## config.mk

```make
export PLATFORM = ihp-sg13g2
export DESIGN_NAME = instruction_fetch_unit_flat
export DESIGN_NICKNAME = d
export VERILOG_FILES = /design/src/rtl/instruction_fetch_unit_if.sv /design/src/rtl/instruction_fetch_unit.sv /design/src/flat_wrapper.sv
export SDC_FILE = /design/constraint.sdc
export NUM_CORES = 1
export LEC_CHECK = 0
export BUFFER_PORTS_ARGS = -buffer_cell sg13g2_buf_2
export CAP_MARGIN = 20
export CORE_MARGIN = 35
export CORE_UTILIZATION = 53
export CTS_BUF_LIST = sg13g2_buf_8
export CTS_CLUSTER_SIZE = 6
export DETAILED_ROUTE_END_ITERATION = 10
export PLACE_DENSITY = 0.83
export SYNTH_ARGS = -nofsm -noshare
export SYNTH_HDL_FRONTEND = slang
export SYNTH_SLANG_ARGS = --single-unit
export TNS_END_PERCENT = 10
```

## constraint.sdc

```tcl
create_clock -name clk -period 2.5 [get_ports clk]
set_clock_uncertainty 0.2 [all_clocks]
set_input_delay 0.375 -clock clk [delete_from_list [all_inputs] [get_ports clk]]
set_output_delay 0.375 -clock clk [all_outputs]
set_load 0.03 [all_outputs]
```

## src/rtl/instruction_fetch_unit_if.sv

```systemverilog
// Bundles the instruction-memory port and the issue/redirect signals exchanged
// between the fetch unit and its neighbours. Direction suffixes are from the
// fetch unit's point of view.
interface instruction_fetch_unit_if;
  // instruction memory side
  logic        imem_read_o;
  logic [31:0] imem_address_o;
  logic [31:0] imem_readdata_i;
  logic        imem_busywait_i;
  // downstream (control unit / datapath) side
  logic        stall_i;
  logic        branch_taken_i;
  logic [7:0]  branch_offset_i;
  logic [31:0] pc_o;
  logic        instr_valid_o;
  logic [7:0]  opcode_o;
  logic [7:0]  dest_o;
  logic [7:0]  src1_o;
  logic [7:0]  src2_imm_o;

  // fetch unit
  modport master (
    output imem_read_o, imem_address_o, pc_o, instr_valid_o,
           opcode_o, dest_o, src1_o, src2_imm_o,
    input  imem_readdata_i, imem_busywait_i, stall_i,
           branch_taken_i, branch_offset_i
  );

  // memory and downstream logic
  modport slave (
    input  imem_read_o, imem_address_o, pc_o, instr_valid_o,
           opcode_o, dest_o, src1_o, src2_imm_o,
    output imem_readdata_i, imem_busywait_i, stall_i,
           branch_taken_i, branch_offset_i
  );
endinterface

```

## src/rtl/instruction_fetch_unit.sv

```systemverilog
// Three-state instruction fetch unit: IDLE -> FETCH -> ISSUE -> FETCH ...
// FETCH waits out memory busywait, latches the word into IR and bumps PC by 4.
// ISSUE presents the IR fields until downstream accepts, optionally applying a
// PC-relative word branch measured from the already-incremented PC.
module instruction_fetch_unit #(
  parameter logic [31:0] RESET_PC = 32'h0000_0000
) (
  input logic                     clk,
  input logic                     rst_n,
  instruction_fetch_unit_if.master bus
);

  typedef enum logic [1:0] {
    IDLE  = 2'd0,
    FETCH = 2'd1,
    ISSUE = 2'd2
  } state_t;

  state_t      state_q, state_d;
  logic [31:0] pc_q, pc_d;
  logic [31:0] ir_q, ir_d;
  logic [31:0] branch_delta;

  // Signed word offset scaled to bytes; arithmetic wraps modulo 2^32.
  assign branch_delta = {{22{bus.branch_offset_i[7]}}, bus.branch_offset_i, 2'b00};

  // Next-state logic; branch inputs only matter in ISSUE with no stall.
  always_comb begin
    state_d = state_q;
    pc_d    = pc_q;
    ir_d    = ir_q;
    case (state_q)
      IDLE: begin
        state_d = FETCH;
      end
      FETCH: begin
        if (!bus.imem_busywait_i) begin
          ir_d    = bus.imem_readdata_i;
          pc_d    = pc_q + 32'd4;
          state_d = ISSUE;
        end
      end
      ISSUE: begin
        if (!bus.stall_i) begin
          if (bus.branch_taken_i) begin
            pc_d = pc_q + branch_delta;
          end
          state_d = FETCH;
        end
      end
      default: begin
        state_d = IDLE;
      end
    endcase
  end

  // State registers; reset abandons any in-flight fetch or issue at once.
  always_ff @(posedge clk or negedge rst_n) begin
    if (!rst_n) begin
      state_q <= IDLE;
      pc_q    <= RESET_PC;
      ir_q    <= 32'h0000_0000;
    end else begin
      state_q <= state_d;
      pc_q    <= pc_d;
      ir_q    <= ir_d;
    end
  end

  // Handshake outputs decode registered state only, so no input reaches them.
  assign bus.imem_read_o    = (state_q == FETCH);
  assign bus.instr_valid_o  = (state_q == ISSUE);
  assign bus.imem_address_o = pc_q;
  assign bus.pc_o           = pc_q;
  assign bus.opcode_o       = ir_q[31:24];
  assign bus.dest_o         = ir_q[23:16];
  assign bus.src1_o         = ir_q[15:8];
  assign bus.src2_imm_o     = ir_q[7:0];

endmodule
```

## src/flat_wrapper.sv

```systemverilog
// flat-port wrapper written by rule: the top's interface ports become plain ports
module instruction_fetch_unit_flat 
#(
  parameter logic [31:0] RESET_PC = 32'h0000_0000
)
  (clk, rst_n, bus_imem_read_o, bus_imem_address_o, bus_pc_o, bus_instr_valid_o, bus_opcode_o, bus_dest_o, bus_src1_o, bus_src2_imm_o, bus_imem_readdata_i, bus_imem_busywait_i, bus_stall_i, bus_branch_taken_i, bus_branch_offset_i);
  instruction_fetch_unit_if bus_i ();
  input logic clk;
  input logic rst_n;
  output wire logic [$bits(bus_i.imem_read_o)-1:0] bus_imem_read_o;
  output wire logic [$bits(bus_i.imem_address_o)-1:0] bus_imem_address_o;
  output wire logic [$bits(bus_i.pc_o)-1:0] bus_pc_o;
  output wire logic [$bits(bus_i.instr_valid_o)-1:0] bus_instr_valid_o;
  output wire logic [$bits(bus_i.opcode_o)-1:0] bus_opcode_o;
  output wire logic [$bits(bus_i.dest_o)-1:0] bus_dest_o;
  output wire logic [$bits(bus_i.src1_o)-1:0] bus_src1_o;
  output wire logic [$bits(bus_i.src2_imm_o)-1:0] bus_src2_imm_o;
  input wire logic [$bits(bus_i.imem_readdata_i)-1:0] bus_imem_readdata_i;
  input wire logic [$bits(bus_i.imem_busywait_i)-1:0] bus_imem_busywait_i;
  input wire logic [$bits(bus_i.stall_i)-1:0] bus_stall_i;
  input wire logic [$bits(bus_i.branch_taken_i)-1:0] bus_branch_taken_i;
  input wire logic [$bits(bus_i.branch_offset_i)-1:0] bus_branch_offset_i;
  assign bus_imem_read_o = bus_i.imem_read_o;
  assign bus_imem_address_o = bus_i.imem_address_o;
  assign bus_pc_o = bus_i.pc_o;
  assign bus_instr_valid_o = bus_i.instr_valid_o;
  assign bus_opcode_o = bus_i.opcode_o;
  assign bus_dest_o = bus_i.dest_o;
  assign bus_src1_o = bus_i.src1_o;
  assign bus_src2_imm_o = bus_i.src2_imm_o;
  assign bus_i.imem_readdata_i = bus_imem_readdata_i;
  assign bus_i.imem_busywait_i = bus_imem_busywait_i;
  assign bus_i.stall_i = bus_stall_i;
  assign bus_i.branch_taken_i = bus_branch_taken_i;
  assign bus_i.branch_offset_i = bus_branch_offset_i;
  instruction_fetch_unit #(.RESET_PC(RESET_PC)) u_core (.clk(clk), .rst_n(rst_n), .bus(bus_i));
endmodule
```

==> flow_summary.toml, run 1 <==
[logic_synthesis]
synth_comb_area_leader = "simple AND/OR/NAND/NOR gates"
synth_seq_cells = 64
synth_xor_area_frac = 0.07465
synthMuxAreaShare = 0.1166
synth_common_cells = "64 x dfrbpq_1, 62 x buf_1, 45 x mux2_1, 27 x xnor2_1"
post-synth-top-area-cell = "dfrbpq_1"
synth_most_common_cell = "dfrbpq_1"
synth_top_area_share = 0.4479
synth_simple_gate_area_frac = 0.1815
synth_area_per_cell_sq_um = 16.59
synth_area_sq_mm = 0.007000
synth_cells = 422
synth_area_leaders = "dfrbpq_1 45%, mux2_1 12%, buf_1 6.4%"
ys_seq_area_frac = 0.4479
synth-compound-area-share = 0.09403
yosys_warnings = 1
ys.flop_type = "dfrbpq_1"
yosysUniqueCellTypes = 33

[clocking]
ctsLongestPathBuffers = 2
clock_latency_ns = 0.23
clk_pin_slew_ns = 0.03
ctsHoldBuffers = 0
htreeDepth = 4
cts_setup_buffers = 0
clock-root-buffer = "buf_8"
cts_tree = "built"
cts_made_buffers = 17
clock_sinks = 64
cts_resized = 0

[pwr]
powerDensity_mw_per_mm2 = 616.1
peakVddDrop_mv = 7.917
finalPower_mw = 5.178
power.leakage_nw = 320.1

[cells_and_area]
nets = 595
diodes = 0
syn2layout_area_growth_pct = 20.06
final_cells = 548
final_area_sq_mm = 0.008404
drive_above_1_share = 0.2901
fill_cells = 607

[min_path]
hold_depth = 1
hold_class = "reg2reg"
min_from = "u_core.bus.imem_address_o[31]"
hold-path-endpoint = "u_core.bus.imem_address_o[31]"

[worst_setup_path]
arrival_ns = 2.14
critical_path.top_delay_family = "simple AND/OR/NAND/NOR gates"
cp.required_ns = 2.40
cpMaxStageDelayCell = "dfrbpq_1"
path_cells = "nand2b_2 > inv_4 > buf_1 > and2_1 > nor2_1 > nor4_2 > a21o_1 > a22oi_1 > buf_1 > mux2_1 > xor2_1"
slowest_delay_ns = 0.24
cp_max_fo = 8
worstSetupStartpointType = "flop"
crit_top_cell = "buf_1"
reg2reg_from = "u_core.state_q[1]"
cp-end-kind = "flop"
reg2reg_slack_ns = 0.25
r2r_cells = 11
r2r_end = "u_core.bus.imem_address_o[18]"
worstSetupPathType = "reg2reg"
path_buf_inv = 3

[global_route]
grt_pass1_vias = 3472
grt_max_degree = 17
grt_first_pass_wirelength_mm = 25.61
gr-usage-all-layers = 0.06819
grt_overflow = 0
antenna_found_initial = 0

[status]
status = "complete, but fails checks"
violations = "max-fanout violations"

[drt]
metal3_length_mm = 9.005
first_pass_iters = 4
wl_metal2_mm = 8.623
ant_nets = 0
drtIter0Drc = 133
wl_per_cell_um = 32.54
viasPerCell = 6.133
drc_errors = 0
drt_wl_total_mm = 17.83
vias = 3361
wl_metal4_um = 205

[floorplan]
dieArea_sq_mm = 0.03420
tap_cells = 0
die_x_um = 184.9
floorplan.rows = 29
pin_count = 143
die_height_um = 184.9
initial_core_util = 0.5566
fp.coreArea_sq_mm = 0.01258

[sta]
fin_crit_sh = 0.8997
final_hold_viol_count = 0
maxSlewHeadroom = 0.8384
drv_fanout = 1
worst_pin_slew_ns = 0.4051
final.setup.tns_ns = 0
setup_viol = 0
rsz0062_at_grt = "no"
finalMaxSlewViolations = 0
fin_crit_ns = 2.249
fmax_mhz = 444.6

[placement]
gp_congestion = 0.6055
dp.cells = 531
portBuffers = 138
dpl_cell_area_sq_mm = 0.008003
dp_hpwl_mm = 14.80

[run]
drv_cap = 0
per-stage QoR:
stage / worst slack [ns] / utilization / hold slack, ns
final: 0.2508 / 0.6683 / 0.1095
after global placement: 0.2903 / 0.6364 / 0.09474
after CTS: 0.2970 / 0.6683 / 0.1058
after detailed placement: 0.2071 / 0.6364 / 0.1058
after global routing: 0.1489 / 0.6683 / 0.09544
after floorplan: 0.5798 / - / 0.06904
cells in the final DEF, fill, tap and decap left out:
cell type / count
a221oi_1: 7
nand3b_1: 6
nor2_1: 22
nor3_1: 15
dfrbpq_1: 64
or3_1: 2
nor4_1: 5
a21o_1: 10
and4_1: 1
nand2_1: 22
tielo: 4
nor4_2: 1
or2_1: 5
nand4_1: 6
buf_1: 35
o21ai_1: 16
nand3_1: 10
nand2b_2: 1
buf_8: 17
inv_4: 1
a21oi_1: 17
xnor2_1: 27
inv_1: 10
nor2_2: 1
a22oi_1: 12
buf_2: 138
nor2b_1: 6
or4_1: 5
nand2b_1: 11
mux2_1: 45
and3_1: 4
and2_1: 13
xor2_1: 9
routing by layer:
layer	part of all wire	global-route usage
Metal2	0.48	0.1553
Metal3	0.50	0.1206
Metal4	0.011	0
Metal5	0	0
worst max path at each step:
stage | cells after the start | to | slack, ns | startpoint
after global routing | 11 | u_core.bus.imem_address_o[18] | 0.15 | u_core.state_q[1]
after global placement | 10 | u_core.bus.imem_address_o[18] | 0.29 | bus_branch_offset_i[3]
final | 11 | u_core.bus.imem_address_o[18] | 0.25 | u_core.state_q[1]
after CTS | 11 | u_core.bus.imem_address_o[18] | 0.30 | u_core.state_q[1]
after floorplan | 10 | u_core.bus.imem_address_o[28] | 0.58 | bus_branch_offset_i[3]
after detailed placement | 10 | u_core.bus.imem_address_o[20] | 0.21 | bus_branch_offset_i[3]
cell families (layout without fill, tap and decap cells):
group,count (synthesis),count (layout)
flip-flops,64,64
AND/OR/NAND/NOR,136,136
other,1,4
multiplexers,45,45
AO/OA/AOI/OAI,62,62
buffers and inverters,78,201
XOR/XNOR,36,36
where the power goes:
group	internal (mW)	switching (mW)	total (mW)
Sequential	2.01	0.273	2.28
Combinational	0.816	1.31	2.13
Clock	0.493	0.277	0.770
sequential cells by signal, summed over array words and instances, names as in the netlist:
register                   cells
u_core.bus.imem_address_o     30
u_core.state_q                 2
u_core.ir_q                   32
cell type report:
| cell class | count | area (sq um) | share of cell area |
|---|---|---|---|
| multi-input combinational | 279 | 3268 | 0.3888 |
| sequential | 64 | 3135 | 0.3731 |
| timing repair buffer | 173 | 1506 | 0.1792 |
| clock buffer | 17 | 401.0 | 0.04771 |
| inverter | 11 | 65.32 | 0.007772 |
| tie | 4 | 29.03 | 0.003454 |
(Power assumes the default switching activity.)
==> inputs of run 2 (changes only) <==
Settings changed: CORE_MARGIN 35 to 18, CORE_UTILIZATION 53 to 56, GPL_TIMING_DRIVEN from default to 0, PLACE_DENSITY 0.83 to 0.87.
Clock period 2.5 ns to 2.87 ns, I/O delays scaled along.
==> flow_summary.toml, run 2 (synthesis results as in run 1) <==
[global_route]
antenna_found_initial = 0
grt_overflow = 0
grt_pass1_vias = 3666
gr-usage-all-layers = 0.1028
grt_first_pass_wirelength_mm = 25.40
grt_max_degree = 17

[cells_and_area]
largest_reg_flops = 32
final_area_sq_mm = 0.008843
layout.cells.most_common = "buf_2"
nets = 651
final_cells = 604
mostFrequentLayoutCells = "138 x buf_2, 89 x buf_1, 64 x dfrbpq_1, 45 x mux2_1, 27 x xnor2_1"
final_util = 0.7244
diodes = 0
register_area_sq_mm = 0.003135
fill_cells = 562
syn2layout_area_growth_pct = 26.33
multiInputGateArea_sq_mm = 0.003268
drive_above_1_share = 0.2666
top_register = "u_core.ir_q"

[run]
drv_cap = 0

[pwr]
p_int_mw = 2.979
power.leakage_nw = 273.7
swShare = 0.3532
pwr-share-comb = 0.434
pwr-share-seq = 0.420
powerDensity_mw_per_mm2 = 520.8
peakVddDrop_mv = 5.069
p_clk_frac = 0.146
power_switching_mw = 1.627

[drt]
drc_errors = 0
wl_per_cell_um = 27.00
viasPerCell = 5.955
drtIter0Drc = 327
ant_nets = 0
metal3_length_mm = 7.026
first_pass_iters = 5
wl_metal2_mm = 8.529
drt_wl_total_mm = 16.31
wl_metal4_um = 752
vias = 3597

[clocking]
ctsLongestPathBuffers = 2
cts_setup_buffers = 0
clock_sinks = 64
htreeDepth = 4
clk_pin_slew_ns = 0.03
cts_made_buffers = 17
cts_tree = "built"
ctsHoldBuffers = 0
clock_latency_ns = 0.22
clock-root-buffer = "buf_8"
cts_resized = 0

[sta]
drv_fanout = 1
worst_pin_slew_ns = 0.3435
timing.hold.ws_ns = 0.09797
final.setup.tns_ns = 0
maxSlewHeadroom = 0.8630
fmax_mhz = 412.0
rsz0062_at_grt = "no"
final_hold_viol_count = 0
fin_crit_sh = 0.8457
fin_crit_ns = 2.427
setup_viol = 0
finalMaxSlewViolations = 0

[floorplan]
floorplan.rows = 29
die_x_um = 147.8
tap_cells = 0
pin_count = 143
dieArea_sq_mm = 0.02185
die_height_um = 147.8
fp.coreArea_sq_mm = 0.01221
initial_core_util = 0.5734

[min_path]
hold_depth = 1
hold_class = "reg2reg"
hold-path-endpoint = "u_core.bus.imem_address_o[31]"
min_from = "u_core.bus.imem_address_o[31]"

[worst_setup_path]
cp-end-kind = "flop"
worstSetupPathType = "reg2reg"
cp_max_fo = 8
reg2reg_slack_ns = 0.44
arrival_ns = 2.32
r2r_end = "u_core.bus.imem_address_o[20]"
cp.required_ns = 2.76
r2r_cells = 12
worstSetupStartpointType = "flop"
reg2reg_from = "u_core.bus.imem_address_o[5]"

[placement]
portBuffers = 135
dp_hpwl_mm = 12.96
dp.cells = 587
dpl_cell_area_sq_mm = 0.008442
gp_congestion = 0.5056

[status]
status = "complete, but fails checks"
violations = "max-fanout violations"
-- run 2: final cells by class --
class / count / share of cell area
multi-input cells: 279 / 0.3695
flip-flops and latches: 64 / 0.3545
repair buffers: 162 / 0.1606
plain buffers: 67 / 0.05929
clock buffers: 17 / 0.04534
inverters: 11 / 0.007386
tie cells: 4 / 0.003283
-- run 2: metal layers --
metal,vias up,track usage,share of wire
Metal4,0,0.004681,0.046
Metal1,1839,-,-
Metal2,1626,0.2694,0.52
Metal5,-,0,0
Metal3,132,0.1519,0.43
-- run 2: power by group through the flow --
stage | clock network [mW] | logic, mW | registers, mW
2_1_floorplan | 0 | 0.974 | 2.25
4_1_cts | 0.684 | 2.01 | 1.93
6_report | 0.672 | 2.00 | 1.93
5_1_grt | 0.722 | 2.15 | 1.97
3_5_place_dp | 0 | 1.99 | 1.94
3_3_place_gp | 0 | 1.92 | 1.92
-- run 2: worst max-delay path by stage --
stage / cells after the start / slack (ns) / endpoint / start
final: 12 / 0.44 / u_core.bus.imem_address_o[20] / u_core.bus.imem_address_o[5]
after CTS: 12 / 0.49 / u_core.bus.imem_address_o[20] / u_core.bus.imem_address_o[5]
after detailed placement: 11 / 0.33 / u_core.bus.imem_address_o[20] / bus_branch_offset_i[3]
after floorplan: 10 / 0.89 / u_core.bus.imem_address_o[28] / bus_branch_offset_i[3]
after global placement: 10 / 0.71 / u_core.bus.imem_address_o[30] / bus_branch_offset_i[7]
after global routing: 12 / 0.26 / u_core.bus.imem_address_o[16] / u_core.bus.imem_address_o[5]
-- run 2: worst max-delay path, stage by stage, from the launching register on --
cell	delay, ns
dfrbpq_1	0.19
buf_2	0.10
buf_1	0.17
xnor2_1	0.13
nor4_1	0.05
a221oi_1	0.24
nor4_2	0.17
a21o_1	0.19
a22oi_1	0.21
buf_8	0.13
buf_1	0.20
mux2_1	0.22
xnor2_1	0.10
-- run 2: per-stage QoR --
stage	setup slack [ns]	power, mW
after detailed placement	0.3268	3.924
after global placement	0.7059	3.833
after CTS	0.4894	4.626
after global routing	0.2621	4.839
final	0.4428	4.606
after floorplan	0.8943	3.225
